[src/rtl/cdb_arbiter.sv]
// Common-data-bus arbiter: one holding slot per functional unit,
// round-robin pick, registered broadcast to RS/LSQ/regfile.
module cdb_arbiter #(
  parameter int NUM_SRC = 4,
  parameter int DATA_W  = 32,
  parameter int LABEL_W = 4
) (
  input  logic                       clk,
  input  logic                       nRST,
  input  logic [NUM_SRC-1:0]         src_valid,
  input  logic [NUM_SRC*LABEL_W-1:0] src_label,
  input  logic [NUM_SRC*DATA_W-1:0]  src_data,
  output logic [NUM_SRC-1:0]         src_ready,
  output logic                       BCEN,
  output logic [LABEL_W-1:0]         BClabel,
  output logic [DATA_W-1:0]          BCdata,
  output logic                       err_zero_label
);

  localparam int PW = $clog2(NUM_SRC);
  localparam logic [PW:0] N = (PW+1)'(NUM_SRC);

  logic [NUM_SRC-1:0] held_q, held_d;
  logic [NUM_SRC-1:0] grant, take, lbl_nz;
  logic [LABEL_W-1:0] hlabel_q [NUM_SRC];
  logic [DATA_W-1:0]  hdata_q  [NUM_SRC];
  logic [PW-1:0]      rr_q, rr_d, gidx;
  logic [PW:0]        idx;
  logic               gnt_any, zero_hit;

  logic               bcen_q;
  logic [LABEL_W-1:0] bclabel_q;
  logic [DATA_W-1:0]  bcdata_q;
  logic               err_q;

  // Scan upward from rr_q; index wraps at NUM_SRC, not a power of two.
  always_comb begin
    grant   = '0;
    gidx    = '0;
    gnt_any = 1'b0;
    idx     = '0;
    for (int o = 0; o < NUM_SRC; o++) begin
      idx = {1'b0, rr_q} + (PW+1)'(o);
      if (idx >= N) idx = idx - N;
      if (!gnt_any && held_q[idx[PW-1:0]]) begin
        gnt_any                = 1'b1;
        grant[idx[PW-1:0]]     = 1'b1;
        gidx                   = idx[PW-1:0];
      end
    end
  end

  always_comb begin
    rr_d = rr_q;
    if (gnt_any) begin
      if (gidx == PW'(NUM_SRC-1)) rr_d = '0;
      else                        rr_d = gidx + PW'(1);
    end
  end

  always_comb begin
    lbl_nz = '0;
    for (int i = 0; i < NUM_SRC; i++)
      lbl_nz[i] = |src_label[i*LABEL_W +: LABEL_W];
  end

  assign src_ready = ~held_q | grant;
  assign take      = src_valid & src_ready & lbl_nz;
  assign zero_hit  = |(src_valid & src_ready & ~lbl_nz);
  assign held_d    = (held_q & ~grant) | take;

  always_ff @(posedge clk or posedge nRST) begin
    if (nRST) begin
      held_q    <= '0;
      rr_q      <= '0;
      bcen_q    <= 1'b0;
      bclabel_q <= '0;
      bcdata_q  <= '0;
      err_q     <= 1'b0;
      for (int i = 0; i < NUM_SRC; i++) begin
        hlabel_q[i] <= '0;
        hdata_q[i]  <= '0;
      end
    end else begin
      held_q <= held_d;
      rr_q   <= rr_d;
      bcen_q <= gnt_any;
      if (gnt_any) begin
        bclabel_q <= hlabel_q[gidx];
        bcdata_q  <= hdata_q[gidx];
      end
      if (zero_hit) err_q <= 1'b1;
      for (int i = 0; i < NUM_SRC; i++) begin
        if (take[i]) begin
          hlabel_q[i] <= src_label[i*LABEL_W +: LABEL_W];
          hdata_q[i]  <= src_data[i*DATA_W +: DATA_W];
        end
      end
    end
  end

  assign BCEN           = bcen_q;
  assign BClabel        = bclabel_q;
  assign BCdata         = bcdata_q;
  assign err_zero_label = err_q;

endmodule

[config.mk]
export PLATFORM = asap7
export DESIGN_NAME = cdb_arbiter
export DESIGN_NICKNAME = d
export VERILOG_FILES = /design/src/rtl/cdb_arbiter.sv
export SDC_FILE = /design/constraint.sdc
export NUM_CORES = 1
export LEC_CHECK = 0
export BUFFER_PORTS_ARGS = -buffer_cell BUFx2_ASAP7_75t_R
export CAP_MARGIN = 20
export CELL_PAD_IN_SITES_DETAIL_PLACEMENT = 0
export CELL_PAD_IN_SITES_GLOBAL_PLACEMENT = 1
export CORE_MARGIN = 0.75
export CORE_UTILIZATION = 50
export CORNER = BC
export DETAILED_ROUTE_END_ITERATION = 16
export PLACE_DENSITY = 0.95
export SYNTH_ARGS = -nofsm -noshare
export SYNTH_HDL_FRONTEND = slang
export SYNTH_SLANG_ARGS = --single-unit
[constraint.sdc]
# times in ps, capacitances in fF
create_clock -name clk -period 924 [get_ports clk]
set_input_delay 184.8 -clock clk [delete_from_list [all_inputs] [get_ports clk]]
set_output_delay 184.8 -clock clk [all_outputs]
set_load 1 [all_outputs]
[asap7_excerpts/config.mk]
# Excerpt of asap7/config.mk
# A value set with ?= is a default, which the design's own settings replace.
export DONT_USE_CELLS          = *x1p*_ASAP7* *xp*_ASAP7*
export DONT_USE_CELLS          += SDF* ICG*
export IO_PLACER_H             ?= M4
export IO_PLACER_V             ?= M5
export PLACE_DENSITY ?= 0.60
export MIN_ROUTING_LAYER       ?= M2
export MIN_CLK_ROUTING_LAYER   ?= M4
export MAX_ROUTING_LAYER       ?= M7
[asap7_excerpts/tech.lef]
# Excerpt of asap7/lef/asap7_tech_1x_201209.lef
LAYER M1
  TYPE ROUTING ;
  DIRECTION VERTICAL ;
  PITCH 0.036 ;
  WIDTH 0.018 ;
END M1
LAYER M2
  TYPE ROUTING ;
  DIRECTION HORIZONTAL ;
  WIDTH 0.018 ;
  PITCH 0.045 0.036 ;
END M2
LAYER M3
  TYPE ROUTING ;
  DIRECTION VERTICAL ;
  PITCH 0.036 ;
  WIDTH 0.018 ;
END M3
LAYER M4
  TYPE ROUTING ;
  DIRECTION HORIZONTAL ;
  PITCH 0.048 ;
  WIDTH 0.024 ;
END M4
LAYER M5
  TYPE ROUTING ;
  DIRECTION VERTICAL ;
  PITCH 0.048 ;
  WIDTH 0.024 ;
END M5
LAYER M6
  TYPE ROUTING ;
  DIRECTION HORIZONTAL ;
  PITCH 0.064 ;
  WIDTH 0.032 ;
END M6
LAYER M7
  TYPE ROUTING ;
  DIRECTION VERTICAL ;
  PITCH 0.064 ;
  WIDTH 0.032 ;
  TYPE ROUTING ;
  DIRECTION VERTICAL ;
END M7
# Excerpt of asap7/lef/asap7sc7p5t_28_R_1x_220121a.lef
SITE asap7sc7p5t
  CLASS CORE ;
  SIZE 0.054 BY 0.270 ;
END asap7sc7p5t
[asap7_excerpts/setRC.tcl]
# Excerpt of asap7/setRC.tcl
# Resistance in kohm and capacitance in fF, per um of wire. Final timing uses extracted values instead.
set_layer_rc -layer M2 -resistance 4.62311E-02 -capacitance 1.84542E-01
set_layer_rc -layer M3 -resistance 3.63251E-02 -capacitance 1.53955E-01
set_layer_rc -layer M4 -resistance 2.03083E-02 -capacitance 1.89434E-01
set_layer_rc -layer M5 -resistance 1.93005E-02 -capacitance 1.71593E-01
set_layer_rc -layer M6 -resistance 1.18619E-02 -capacitance 1.76146E-01
set_layer_rc -layer M7 -resistance 1.25311E-02 -capacitance 1.47030E-01
set_wire_rc -signal -resistance 3.23151E-02 -capacitance 1.73323E-01
set_wire_rc -clock -resistance 5.13971E-02 -capacitance 1.44549E-01
[asap7_excerpts/cells.lib]
/* An excerpt, not the whole library; the values are those that the flow read. It holds, for a
   selection of cell families, the type with the most instances after synthesis (run 1). Some cells
   of the worst setup path after synthesis (run 1) are included. Some of that path's arcs have their
   delay table, with only the index points near the path's slews and loads. Where several tables fit
   an arc's edges, the slowest sets its delay; tables that set no delay on this path are left out.
   The other tables are samples, cut to their first index points. Units and nominal conditions, the
   same in each file, are given once. Everything else is left out. */
/* asap7/lib/NLDM/asap7sc7p5t_AO_RVT_FF_nldm_211120.lib.gz */
library (asap7sc7p5t_AO_RVT_FF_nldm_211120) {
  delay_model : table_lookup;
  capacitive_load_unit (1,ff);
  leakage_power_unit : "1pW";
  time_unit : "1ps";
  voltage_unit : "1V";
  nom_temperature : 0;
  nom_voltage : 0.77;
  operating_conditions (PVT_0P77V_0C) {
    process : 1;
    temperature : 0;
    voltage : 0.77;
  }
  lu_table_template (delay_template_7x7_x1) {
    variable_1 : input_net_transition;
    variable_2 : total_output_net_capacitance;
  }
  cell (AO211x2_ASAP7_75t_R) {
    area : 0.23328;
    pin (Y) {
      direction : output;
      function : "(A1 * A2) + (B) + (C)";
      timing () {
        related_pin : "B";
        timing_sense : positive_unate;
        timing_type : combinational;
        when : "(A1 * !A2 * !C)";
        cell_fall (delay_template_7x7_x1) {
          index_1 ("5, 10, 20");
          index_2 ("1.44, 2.88");
          values ( \
            "16.9285, 19.4275", \
            "18.0711, 20.5558", \
            "20.2656, 22.7499" \
          );
        }
      }
    }
    pin (A1) {
      direction : input;
      capacitance : 0.99904;
    }
    pin (A2) {
      direction : input;
      capacitance : 0.946684;
    }
    pin (B) {
      direction : input;
      capacitance : 0.903784;
    }
    pin (C) {
      direction : input;
      capacitance : 0.944065;
    }
  }
}
/* asap7/lib/NLDM/asap7sc7p5t_INVBUF_RVT_FF_nldm_220122.lib.gz */
library (asap7sc7p5t_INVBUF_RVT_FF_nldm_211120) {
  lu_table_template (delay_template_7x7_x1) {
    variable_1 : input_net_transition;
    variable_2 : total_output_net_capacitance;
  }
  cell (BUFx2_ASAP7_75t_R) {
    area : 0.0729;
    pin (Y) {
      direction : output;
      function : "A";
      timing () {
        related_pin : "A";
        timing_sense : positive_unate;
        timing_type : combinational;
        cell_fall (delay_template_7x7_x1) {
          index_1 ("5, 10, 20, 40, 80");
          index_2 ("5.76, 11.52");
          values ( \
            "19.421, 26.363", \
            "21.0313, 27.9712", \
            "24.1683, 31.066", \
            "29.1814, 36.1697", \
            "36.0939, 43.2757" \
          );
        }
      }
    }
    pin (A) {
      direction : input;
      capacitance : 0.577042;
    }
  }
}
/* asap7/lib/NLDM/asap7sc7p5t_OA_RVT_FF_nldm_211120.lib.gz */
library (asap7sc7p5t_OA_RVT_FF_nldm_211120) {
  lu_table_template (delay_template_7x7_x1) {
    variable_1 : input_net_transition;
    variable_2 : total_output_net_capacitance;
  }
  power_lut_template (power_template_7x7_x1) {
    variable_1 : input_transition_time;
    variable_2 : total_output_net_capacitance;
  }
  cell (OA21x2_ASAP7_75t_R) {
    area : 0.10206;
    leakage_power () {
      value : 118.393;
    }
    pin (Y) {
      direction : output;
      function : "(A1 * B) + (A2 * B)";
      timing () {
        related_pin : "B";
        timing_sense : positive_unate;
        timing_type : combinational;
        when : "(A1 * !A2)";
        cell_rise (delay_template_7x7_x1) {
          index_1 ("5, 10, 20");
          index_2 ("1.44, 2.88, 5.76");
          values ( \
            "16.2206, 18.7715, 23.1502", \
            "17.1387, 19.688, 24.067", \
            "18.9316, 21.4773, 25.8598" \
          );
        }
      }
      internal_power () {
        related_pin : "B";
        when : "(!A1 * A2)";
        rise_power (power_template_7x7_x1) {
          index_1 ("5, 10");
          index_2 ("1.44, 2.88, 5.76");
          values ( \
            "0.2211, 0.231332, 0.242734", \
            "0.215092, 0.224645, 0.236653" \
          );
        }
      }
    }
    pin (A1) {
      direction : input;
      capacitance : 0.618357;
    }
    pin (A2) {
      direction : input;
      capacitance : 0.64849;
    }
    pin (B) {
      direction : input;
      capacitance : 0.636321;
    }
  }
}
/* asap7/lib/NLDM/asap7sc7p5t_SIMPLE_RVT_FF_nldm_211120.lib.gz */
library (asap7sc7p5t_SIMPLE_RVT_FF_nldm_250407) {
  lu_table_template (delay_template_7x7) {
    variable_1 : input_net_transition;
    variable_2 : total_output_net_capacitance;
  }
  cell (NAND2x1_ASAP7_75t_R) {
    area : 0.08748;
    cell_leakage_power : 73.0228;
    leakage_power () {
      value : 73.0228;
    }
    pin (Y) {
      direction : output;
      function : "(!A) + (!B)";
      timing () {
        related_pin : "B";
        timing_sense : negative_unate;
        timing_type : combinational;
        cell_rise (delay_template_7x7) {
          index_1 ("20, 40");
          index_2 ("0.72, 1.44");
          values ( \
            "10.0462, 12.84", \
            "13.3297, 16.99" \
          );
        }
      }
    }
    pin (A) {
      direction : input;
      capacitance : 1.07898;
    }
    pin (B) {
      direction : input;
      capacitance : 1.08055;
    }
  }
  cell (NOR3x1_ASAP7_75t_R) {
    area : 0.16038;
    pin (Y) {
      direction : output;
      function : "(!A * !B * !C)";
      timing () {
        related_pin : "C";
        timing_sense : negative_unate;
        timing_type : combinational;
        cell_fall (delay_template_7x7) {
          index_1 ("5, 10");
          index_2 ("1.44, 2.88");
          values ( \
            "11.3355, 14.909", \
            "12.8397, 16.4296" \
          );
        }
      }
    }
    pin (A) {
      direction : input;
      capacitance : 1.43523;
    }
    pin (B) {
      direction : input;
      capacitance : 1.39649;
    }
    pin (C) {
      direction : input;
      capacitance : 1.3572;
    }
  }
  cell (OR2x2_ASAP7_75t_R) {
    area : 0.08748;
    pin (Y) {
      direction : output;
      function : "(A) + (B)";
      timing () {
        related_pin : "A";
        timing_sense : positive_unate;
        timing_type : combinational;
        cell_rise (delay_template_7x7) {
          index_1 ("5, 10");
          index_2 ("1.44, 2.88, 5.76");
          values ( \
            "14.2837, 16.639, 20.7911", \
            "15.8444, 18.1936, 22.3534" \
          );
        }
      }
    }
    pin (A) {
      direction : input;
      capacitance : 0.574119;
    }
    pin (B) {
      direction : input;
      capacitance : 0.572042;
    }
  }
}
/* asap7/lib/NLDM/asap7sc7p5t_SEQ_RVT_FF_nldm_220123.lib */
library (asap7sc7p5t_SEQ_RVT_FF_nldm_220123) {
  power_lut_template (passive_power_template_7x1) {
    variable_1 : input_transition_time;
  }
  cell (DFFASRHQNx1_ASAP7_75t_R) {
    area : 0.37908;
    leakage_power () {
      value : 190.671;
    }
    pin (QN) {
      direction : output;
      function : "IQN";
    }
    pin (CLK) {
      direction : input;
      capacitance : 0.503152;
      internal_power () {
        when : "(!D * !RESETN * !SETN * !QN)";
        rise_power (passive_power_template_7x1) {
          index_1 ("5, 10");
          values ( \
            "0.3345, 0.32966" \
          );
        }
      }
    }
    pin (D) {
      direction : input;
      capacitance : 0.623429;
    }
    pin (RESETN) {
      direction : input;
      capacitance : 0.802909;
    }
    pin (SETN) {
      direction : input;
      capacitance : 1.16446;
    }
    ff (IQN,IQNN) {
      clear : "!SETN";
      clocked_on : "CLK";
      next_state : "!D";
      preset : "!RESETN";
    }
  }
}
# Cells and area after synthesis (run 1), for the excerpt's cell types
# cell_type count total_area_um2
set synth_cell_usage {}
lappend synth_cell_usage {DFFASRHQNx1 188 71.267}
lappend synth_cell_usage {OA21x2 150 15.309}
lappend synth_cell_usage {NAND2x1 149 13.035}
lappend synth_cell_usage {BUFx2 41 2.989}
lappend synth_cell_usage {OR2x2 3 0.262}
lappend synth_cell_usage {AO211x2 1 0.233}
lappend synth_cell_usage {NOR3x1 1 0.160}
lappend synth_cell_usage {{other types (19)} 319 31.201}
lappend synth_cell_usage {total 852 134.457}

# Slew, load and delay along the worst setup path after synthesis (run 1)
# OpenSTA, ideal clock, no wires.
dict set report synth_launch {
  path_type {input-to-reg}
  port_arrival_ps 184.8
}
# cell_type arc edge_in_out in_slew_ps fanout load_cap_fF arc_delay_ps out_arrival_ps
set synth_path_arcs {}
lappend synth_path_arcs {OR2x2 {A -> Y} {rise -> rise} 0.0 1 1.30 12.5 197.3}
lappend synth_path_arcs {NOR3x1 {C -> Y} {rise -> fall} 7.5 2 1.48 12.2 209.5}
lappend synth_path_arcs {AO211x2 {B -> Y} {fall -> fall} 16.0 1 0.58 17.9 227.4}
lappend synth_path_arcs {BUFx2 {A -> Y} {fall -> fall} 5.7 10 7.28 21.5 248.9}
lappend synth_path_arcs {BUFx2 {A -> Y} {fall -> fall} 20.9 10 10.81 30.4 279.3}
lappend synth_path_arcs {NAND2x1 {B -> Y} {fall -> rise} 29.6 1 0.64 11.2 290.6}
lappend synth_path_arcs {OA21x2 {B -> Y} {rise -> rise} 12.4 1 0.62 16.1 306.7}
dict set report synth_capture {
  t_arrival_ps 306.7
  t_required_ps 909.3
  slack_ps 602.6
}

==> reports/qor.txt, run 1 <==
Starting Density -> 50.73%
max frequency -> 2370 MHz
CTS sink cnt -> 188
antenna cells -> 0
Top FF cell, synth -> DFFASRHQNx1
antenna viol nets, final -> 0
Post-CTS Setup Repair Bufs -> 0
CP startpoint -> rr_q[1]
logic gate share of total power -> 49.5%
CP endpoint -> src_ready[2]
Crit Path Category -> flip-flop to output pin
sequential share of power -> 36.4%
Worst R2R Setup Slack -> 561 ps
drt drc -> 0
Sw Share -> 37.77%
CP cell instances -> INVx1, AO21x1, AO221x1, BUFx2
crit start category -> flip-flop
row cnt -> 60
Power Dens Cells -> 11290 nW/um^2
Least-Margin Pin Slew -> 254.1 ps
final setup margin -> 502.0 ps
post-synthesis compound-gate area fraction -> 23.19%
XOR/XNOR Fraction of Synth Area -> 0%
Seq cells post-synth -> 188
Mapped Avg Cell Area -> 0.1578 um^2
Placement Cell Area -> 156.2 um^2
Fin. Hold Viols -> 0
largest net degree at the start of global routing -> 107
final period utilization -> 45.67%
WP data required -> 739 ps
Largest stage delay, worst path -> 76 ps
Iter 0 DRT Violations -> 215
final net count -> 1348
max-cap violations -> 0
Cell variety after synth -> 26
vias in the first global route -> 8664
Place WS -> 494.7 ps
status -> finished, final reports clean
vias -> 9125
Max clock buf depth -> 2
Skew-Pair Late Insertion Delay -> 67 ps
layer with the highest usage -> M2
gr usage total -> 10.67%
CTS tree -> done
relative slew slack -> 20.59%
minimum clock period -> 422.0 ps
Area growth syn-to-layout -> 21.06%
core region area -> 265.1 um^2
root buf cell -> BUFx4
worst-case vdd ir drop -> 5.281 mV
slowest stage cell, crit path -> DFFASRHQNx1
CTS Hold Bufs -> 0
drt first pass iters -> 3
M4 global-route usage -> 3.041%
I/O Buffers -> 191
reg2reg start -> rr_q[1]
clk slew on worst S/H paths -> 13 ps
GR Util M2 -> 25.84%
simple-gate share of the synthesized area -> 18.50%
most frequent cells in the layout -> BUFx2, DFFASRHQNx1, TIEHIx1
global-route wire length before repair -> 4.392 mm
most common cell after layout, fill and taps aside -> BUFx2
sequential fraction of the synthesis area -> 53.00%
Die X -> 17.90 um
WP data arrival -> 237 ps
Hold Path Class -> flip-flop to flip-flop
ys async rst share -> 100.0%
Hold Crit Depth -> 2
Reg-to-Reg End -> hlabel_q[15]
hpwl dp -> 1.873 mm
worst r2r path cells -> 6
Via density -> 6.861
Setup Skew -> 6.188 ps
Ports -> 192
P_int -> 0.001144 W
die area -> 320.3 um^2
final setup TNS -> 0 ps
Die Ht -> 17.90 um
main combinational cell family by area after synthesis -> compound AO/OA/AOI/OAI gates
share of layout cells above drive strength 1 -> 41.57%
gr ovfl total -> 0
Final Max Tran Viols -> 0
cts repair resizes -> 0
final WL -> 2.761 mm
post-synthesis cell area -> 134.5 um^2
GPL Wtd Cong -> 0.5311
leak pwr -> 78.14 nW
Design Area, Final -> 162.8 um^2
synthesized instance count -> 852
# setup viols final -> 0
synth warn -> 1
sw power -> 0.0006942 W
CTS Buf Count -> 17
WL per Instance -> 2.076 um
grt M3 use -> 20.81%
RSZ-0062 raised after global routing -> false
clock network power share -> 14.1%
CP Capture Type -> output pin
Adder-Cell Fraction of Synth Area -> 0%
H-tree depth reported by CTS -> 4
crit path max fanout -> 13
## flip-flops by register name (all words and copies together), names as in the netlist
name            cells
BCdata             32
held_q              4
err_zero_label      1
hlabel_q           16
rr_q                2
hdata_q           128
BClabel             4
BCEN                1
## stage by stage
| step | utilization [%] | hold WS (ps) | instances | total power, W |
|---|---|---|---|---|
| after floorplan | - | 46.44 | 1039 | 0.001489 |
| after global placement | 58.82 | 47.14 | 1297 | 0.001576 |
| after detailed placement | 58.94 | 47.37 | 1298 | 0.001586 |
| after CTS | 61.31 | 47.90 | 1329 | 0.001842 |
| after global routing | 61.41 | 48.94 | 1330 | 0.001905 |
| final | 61.41 | 47.93 | 1330 | 0.001838 |
## power groups by stage
stage | registers [W] | clock network (W) | logic, W
floorplan | 0.000662 | 0 | 0.000827
global placement | 0.000674 | 0 | 0.000902
detailed placement | 0.000675 | 0 | 0.000911
CTS | 0.000669 | 0.000260 | 0.000913
global route | 0.000679 | 0.000269 | 0.000957
finish | 0.000669 | 0.000259 | 0.000910
## metal layers
layer | part of all wire (%) | vias up | routed length [um]
M1 | - | 3333 | -
M2 | 37 | 5074 | 1032
M3 | 48 | 600 | 1327
M4 | 11 | 114 | 303
M5 | 3.5 | 2 | 98
M6 | 0 | 2 | 0
M7 | 0 | - | 0
## worst max-delay path, delay by kind of cell (launching register included)
kind | cells | cell delay, ps
buffers and inverters | 2 | 42
DFF | 1 | 76
AOI/OAI and AO/OA | 2 | 54
## worst min-delay path by stage
stage	startpoint	end	slack, ps
global route	hdata_q[9]	hdata_q[9]	49
global placement	hdata_q[25]	hdata_q[25]	47
CTS	hdata_q[28]	hdata_q[28]	48
finish	hdata_q[28]	hdata_q[28]	48
floorplan	hdata_q[0]	hdata_q[0]	46
detailed placement	hdata_q[28]	hdata_q[28]	47
## cells in the mapped netlist, types with 2 or more instances
| cell type | count | area (um^2) |
|---|---|---|
| NAND2x1 | 149 | 13.03 |
| AO221x1 | 2 | 0.2916 |
| NOR2x1 | 4 | 0.3499 |
| DFFASRHQNx1 | 188 | 71.27 |
| NAND3x2 | 2 | 0.5832 |
| OA21x2 | 150 | 15.31 |
| AOI221x1 | 38 | 7.757 |
| BUFx2 | 41 | 2.989 |
| BUFx6f | 2 | 0.2916 |
| AO21x1 | 78 | 6.823 |
| INVx1 | 49 | 2.143 |
| OR2x2 | 3 | 0.2624 |
| AND3x1 | 2 | 0.1750 |
| OAI21x1 | 3 | 0.3499 |
| OR4x1 | 4 | 0.4082 |
| BUFx4 | 4 | 0.4082 |
| AND2x2 | 112 | 9.798 |
| BUFx3 | 13 | 1.137 |
## final cells by class
type | instances | area [um^2]
Clock buffer | 19 | 3.835
Clock inverter | 12 | 2.435
Fill cell | 1404 | 102.3
Inverter | 49 | 2.172
Multi-Input combinational cell | 553 | 56.07
Sequential cell | 188 | 71.27
Tap cell | 120 | 3.499
Tie cell | 188 | 8.223
Timing Repair Buffer | 201 | 15.27
## logic make-up (layout without fill, tap and decap cells)
logic type / Yosys count / count (layout)
AND/OR/NAND/NOR: 278 / 278
AO/OA/AOI/OAI: 275 / 275
flip-flops: 188 / 188
buffers and inverters: 110 / 281
other: 1 / 188
Power figures use the tool's default switching activity.
==> inputs of run 2 (changes only) <==
--- a/config.mk
+++ b/config.mk
@@ -10,10 +10,10 @@
 export CELL_PAD_IN_SITES_DETAIL_PLACEMENT = 0
 export CELL_PAD_IN_SITES_GLOBAL_PLACEMENT = 1
 export CORE_MARGIN = 0.75
-export CORE_UTILIZATION = 50
+export CORE_UTILIZATION = 46
 export CORNER = BC
 export DETAILED_ROUTE_END_ITERATION = 16
-export PLACE_DENSITY = 0.95
+export PLACE_DENSITY = 0.94
 export SYNTH_ARGS = -nofsm -noshare
 export SYNTH_HDL_FRONTEND = slang
 export SYNTH_SLANG_ARGS = --single-unit
==> constraint.sdc (replaced) <==
# times in ps, capacitances in fF
create_clock -name clk -period 408 [get_ports clk]
set_input_delay 81.6 -clock clk [delete_from_list [all_inputs] [get_ports clk]]
set_output_delay 81.6 -clock clk [all_outputs]
set_load 1 [all_outputs]
==> run 2 against run 1 <==
- clock skew is 0.11 ps higher
- clock-buffer cell count is 1 lower
- routed wire length is 0.65% higher
- combinational power is 130% higher
- clock power is 120% higher
- cell count is 0.90% higher
- non-clock buffer count is 5 higher
- critical path depth is 3 higher
- critical path type is now flip-flop to flip-flop
- critical endpoint is now BCdata[31]
- largest power group unchanged
==> reports/qor.txt, run 2 (synthesis results as in run 1) <==
Area growth syn-to-layout -> 21.70%
Ports -> 192
largest net degree at the start of global routing -> 72
die area -> 345.8 um^2
total power -> 0.004154 W
clk slew on worst S/H paths -> 16 ps
most common cell after layout, fill and taps aside -> BUFx2
WP data required -> 458 ps
final period utilization -> 83.92%
CTS sink cnt -> 188
CP cell instances -> INVx1, AO21x1, AOI221x1, BUFx3, AND2x2, AO21x1, AOI221x1
top sig layer -> M5
I/O Buffers -> 191
gr ovfl total -> 0
WL per Instance -> 2.071 um
Post-CTS Setup Repair Bufs -> 0
Die Ht -> 18.60 um
cts repair resizes -> 0
Most flops, register -> hdata_q
Final Max Tran Viols -> 0
hpwl dp -> 1.917 mm
max FFs per register -> 128
crit start category -> flip-flop
wire length on M2 -> 1.012 mm
M4 wire length -> 285 um
max frequency -> 2921 MHz
most frequent cells in the layout -> BUFx2, DFFASRHQNx1, TIEHIx1
CTS Buf Count -> 17
final setup TNS -> 0 ps
slowest stage cell, crit path -> DFFASRHQNx1
CTS Hold Bufs -> 0
global-route wire length before repair -> 4.359 mm
row cnt -> 63
Die X -> 18.60 um
M3 WL post-DR -> 1.383 mm
worst-case vdd ir drop -> 10.75 mV
final WL -> 2.779 mm
minimum clock period -> 342.4 ps
vias -> 9078
Layout fillers -> 1492
Iter 0 DRT Violations -> 214
relative slew slack -> 34.85%
Via density -> 6.765
status -> finished, final reports clean
CTS tree -> done
drt first pass iters -> 3
Min Hold Slack -> 26.69 ps
Starting Density -> 46.32%
GPL Wtd Cong -> 0.5371
crit path max fanout -> 67
root buf cell -> BUFx4
WP data arrival -> 393 ps
Setup Skew -> 6.297 ps
Largest stage delay, worst path -> 74 ps
share of layout cells above drive strength 1 -> 41.86%
Layout Utilization -> 56.37%
Least-Margin Pin Slew -> 208.5 ps
Hold Path Class -> input port to flip-flop
Power Dens Cells -> 25380 nW/um^2
# setup viols final -> 0
leak pwr -> 78.30 nW
Crit Path Category -> flip-flop to flip-flop
core region area -> 290.3 um^2
gr usage total -> 10.04%
CP Capture Type -> flip-flop
RSZ-0062 raised after global routing -> false
vias in the first global route -> 8636
final net count -> 1353
drt drc -> 0
antenna cells -> 0
max-cap violations -> 0
Max clock buf depth -> 2
Fin. Hold Viols -> 0
antenna viol nets, final -> 0
Skew-Pair Late Insertion Delay -> 67 ps
H-tree depth reported by CTS -> 4
[run 2: changes by cell type in the layout (fill, tap and decap cells not counted), sizes merged]
cell	change
BUF	+4
CKINVDC	+2
[run 2: through the flow]
stage | instances | area [um^2] | worst slack [ps]
2_1_floorplan | 1039 | 142.7 | 153.7
3_3_place_gp | 1310 | 157.1 | 119.5
5_1_grt | 1342 | 163.6 | 77.55
4_1_cts | 1342 | 163.6 | 86.98
3_5_place_dp | 1310 | 157.1 | 113.1
6_report | 1342 | 163.6 | 65.62
[run 2: area by class of cell]
class / instances / area, um^2 / share of cell area, %
Inverter: 49 / 2.187 / 1.337
Multi-Input combinational cell: 553 / 56.07 / 34.27
Tie cell: 188 / 8.223 / 5.025
Sequential cell: 188 / 71.27 / 43.55
Clock inverter: 14 / 2.960 / 1.809
Timing Repair Buffer: 206 / 15.70 / 9.596
Tap cell: 126 / 3.674 / 2.245
Clock buffer: 18 / 3.543 / 2.165
[run 2: final timing paths]
kind	startpoint	to	slack, ps	cells past startpoint
setup reg to reg	rr_q[1]	BCdata[31]	66	7
hold reg to reg	hdata_q[82]	hdata_q[82]	48	2
setup / recovery	rr_q[1]	BCdata[31]	66	7
min in group asynchronous	nRST	hdata_q[87]	32	2
max in group asynchronous	nRST	hdata_q[97]	279	3
hold / removal	src_data[110]	hdata_q[14]	27	2
[run 2: worst max-delay path: cells and delay by family, from the launching register on]
kind | cells | cell delay (ps)
AOI/OAI and AO/OA | 4 | 81
DFF | 1 | 74
buffers and inverters | 2 | 68
and+or+nand+nor | 1 | 42
[run 2: power by group]
group          internal (W)  switching, W  total (W)  leakage (nW)
registers           0.00126      0.000266    0.00152          23.2
logic               0.00105       0.00101    0.00206          50.6
clock network      0.000272      0.000297   0.000569          4.57
[run 2: layer usage]
layer,vias to the layer above,global-route usage (%)
M6,0,0
M2,5052,23.32
M7,-,0
M5,0,3.016
M4,110,2.773
M3,572,20.31
M1,3344,-
==> inputs of run 3 (changes only) <==
--- a/config.mk
+++ b/config.mk
@@ -5,15 +5,16 @@
 export SDC_FILE = /design/constraint.sdc
 export NUM_CORES = 1
 export LEC_CHECK = 0
+export ABC_AREA = 1
 export BUFFER_PORTS_ARGS = -buffer_cell BUFx2_ASAP7_75t_R
 export CAP_MARGIN = 20
 export CELL_PAD_IN_SITES_DETAIL_PLACEMENT = 0
 export CELL_PAD_IN_SITES_GLOBAL_PLACEMENT = 1
 export CORE_MARGIN = 0.75
-export CORE_UTILIZATION = 46
+export CORE_UTILIZATION = 47
 export CORNER = BC
 export DETAILED_ROUTE_END_ITERATION = 16
-export PLACE_DENSITY = 0.94
+export PLACE_DENSITY = 0.95
 export SYNTH_ARGS = -nofsm -noshare
 export SYNTH_HDL_FRONTEND = slang
 export SYNTH_SLANG_ARGS = --single-unit
==> constraint.sdc (replaced) <==
# times in ps, capacitances in fF
create_clock -name clk -period 330 [get_ports clk]
set_input_delay 66 -clock clk [delete_from_list [all_inputs] [get_ports clk]]
set_output_delay 66 -clock clk [all_outputs]
set_load 1 [all_outputs]
==> run 3 against run 2 <==
- the flow now finishes with violations (setup timing)
- global-route usage grew 1.1 points
- routed wire length is 41% higher
- first-iteration DRC count rose by 3.7%
- flip-flop and latch count did not move
- highest routed layer unchanged
==> reports/qor.txt, run 3 <==
Ports -> 192
row cnt -> 71
antenna viol nets, final -> 0
GPL Wtd Cong -> 0.6008
CP cell instances -> BUFx6f, BUFx6f, AND2x4, OAI21x1, AOI21x1, NAND3x1, NAND2x1, OR2x2, BUFx3
Die Ht -> 20.82 um
CP Capture Type -> output pin
CTS sink cnt -> 188
Largest delay share family, worst path -> simple AND/OR/NAND/NOR gates
core region area -> 369.6 um^2
Most flops, register -> hdata_q
violated checks -> setup timing
Final Max Tran Viols -> 0
gr usage total -> 11.12%
Iter 0 DRT Violations -> 222
M4 wire length -> 364 um
CP most frequent cell -> BUFx6f
final period utilization -> 103.7%
vias in the first global route -> 11601
Hold Path Class -> input port to flip-flop
Skew-Pair Late Insertion Delay -> 66 ps
root buf cell -> BUFx4
# setup viols final -> 4
Min Hold Slack -> 9.479 ps
Mapped Avg Cell Area -> 0.1384 um^2
final net count -> 1793
drt drc -> 0
relative slew slack -> 49.64%
RSZ-0062 raised after global routing -> true
Seq cells post-synth -> 188
Cell variety after synth -> 32
final WL -> 3.917 mm
vias -> 12378
Setup Skew -> 5.415 ps
WP data arrival -> 276 ps
minimum clock period -> 342.1 ps
share of layout cells above drive strength 1 -> 27.05%
Via density -> 6.884
max FFs per register -> 128
M3 WL post-DR -> 2.065 mm
gr ovfl total -> 0
Synth area leaders -> DFFASRHQNx1, OAI21x1, NOR2x1
WL per Instance -> 2.179 um
CP bufs+invs -> 3
H-tree depth reported by CTS -> 4
post-synthesis cell area -> 175.5 um^2
max-cap violations -> 0
Area growth syn-to-layout -> 18.80%
Max clock buf depth -> 2
final setup margin -> -12.15 ps
most frequent cells in the layout -> DFFASRHQNx1, TIEHIx1, BUFx2
Fin. Hold Viols -> 0
Die X -> 20.82 um
Largest stage delay, worst path -> 47 ps
synthesized instance count -> 1268
slowest stage cell, crit path -> DFFASRHQNx1
clk slew on worst S/H paths -> 16 ps
Starting Density -> 47.48%
wire length on M2 -> 1.377 mm
synth warn -> 1
I/O Buffers -> 191
crit path max fanout -> 5
Hold Startpoint -> src_data[27]
sequential fraction of the synthesis area -> 40.61%
WP data required -> 264 ps
CTS Hold Bufs -> 0
CTS tree -> done
share of the synthesized area in the top cell type -> 40.61%
antenna cells -> 0
status -> complete, but fails checks
Yosys top cell by area -> DFFASRHQNx1
global-route wire length before repair -> 6.109 mm
die area -> 433.6 um^2
Crit Path Category -> flip-flop to output pin
reg2reg start -> rr_q[0]
Top FF cell, synth -> DFFASRHQNx1
largest net degree at the start of global routing -> 74
CTS Buf Count -> 17
hpwl dp -> 2.880 mm
most common cell in the netlist -> DFFASRHQNx1
drt first pass iters -> 4
ys async rst share -> 100.0%
CP startpoint -> rr_q[0]
Least-Margin Pin Slew -> 161.2 ps
max frequency -> 2923 MHz
Commonest cells post-synth -> DFFASRHQNx1, INVx1, NOR2x1, OAI21x1, NAND2x1
crit start category -> flip-flop
[run 3: final cells by class]
| class | instances | area (um^2) |
|---|---|---|
| clock buffers | 22 | 4.316 |
| repair buffers | 263 | 22.29 |
| well taps | 142 | 4.141 |
| multi-input cells | 817 | 89.71 |
| flip-flops and latches | 188 | 71.27 |
| inverters | 168 | 7.567 |
| fillers | 1882 | 161.1 |
| tie cells | 188 | 8.223 |
| clock inverters | 10 | 0.9331 |
[run 3: final timing paths]
check                      slack, ps      endpoint  depth (start not counted)
max                              -12  src_ready[3]                          9
min                                9  hdata_q[123]                          3
max reg2reg                        5     BCdata[3]                         14
min reg2reg                       46  hdata_q[113]                          3
max in group asynchronous        219  hdata_q[105]                          3
min in group asynchronous         20   hdata_q[46]                          2
[run 3: metal layers]
metal	part of all wire, %	global-route usage (%)
M2	35	24.92
M3	53	24.11
M4	9.3	2.473
M5	2.8	2.525
M6	0	0
M7	0	0
[run 3: cell families (layout without fill, tap and decap cells)]
logic type             count (synthesis)  in the layout  share of synthesized area, %
AND/OR/NAND/NOR                      499            499                         29.96
AO/OA/AOI/OAI                        316            316                         20.47
buffers and inverters                262            463                         8.749
flip-flops                           188            188                         40.61
XOR/XNOR                               2              2                        0.1828
other                                  1            188                       0.02493
[run 3: worst reg2reg max path: stages, from the launching register on]
cell,delay (ps)
DFFASRHQNx1,47
BUFx6f,21
BUFx6f,16
AND2x4,14
OAI21x1,19
AOI21x1,29
BUFx3,23
BUFx3,13
NAND2x1,15
NAND2x2,12
NAND2x2,14
BUFx24,27
AND2x2,37
OAI21x1,10
AOI21x1,11
[run 3: what timing repair did]
item                                    in CTS  in global routing
setup buffers                               26                  5
endpoints found under the setup margin       9                 46
pin swaps                                   25                 10
gates resized for setup                     22                  9
gates cloned                                 1                  0
[run 3: metrics by stage]
stage	util (%)	TNS, ps	instances	worst slack (ps)	instance area, um^2
after floorplan	-	0	1455	36.21	183.7
after global placement	53.89	0	1734	12.35	199.1
after detailed placement	53.89	0	1734	4.077	199.1
after CTS	56.16	-56.96	1793	-15.35	207.5
after global routing	56.41	-225.8	1798	-22.69	208.5
final	56.41	-44.13	1798	-12.15	208.5
Power of run 3 is left out: the tool's default activity adds up to more than one toggle a clock period on the data nets, which glitch-free logic cannot reach.
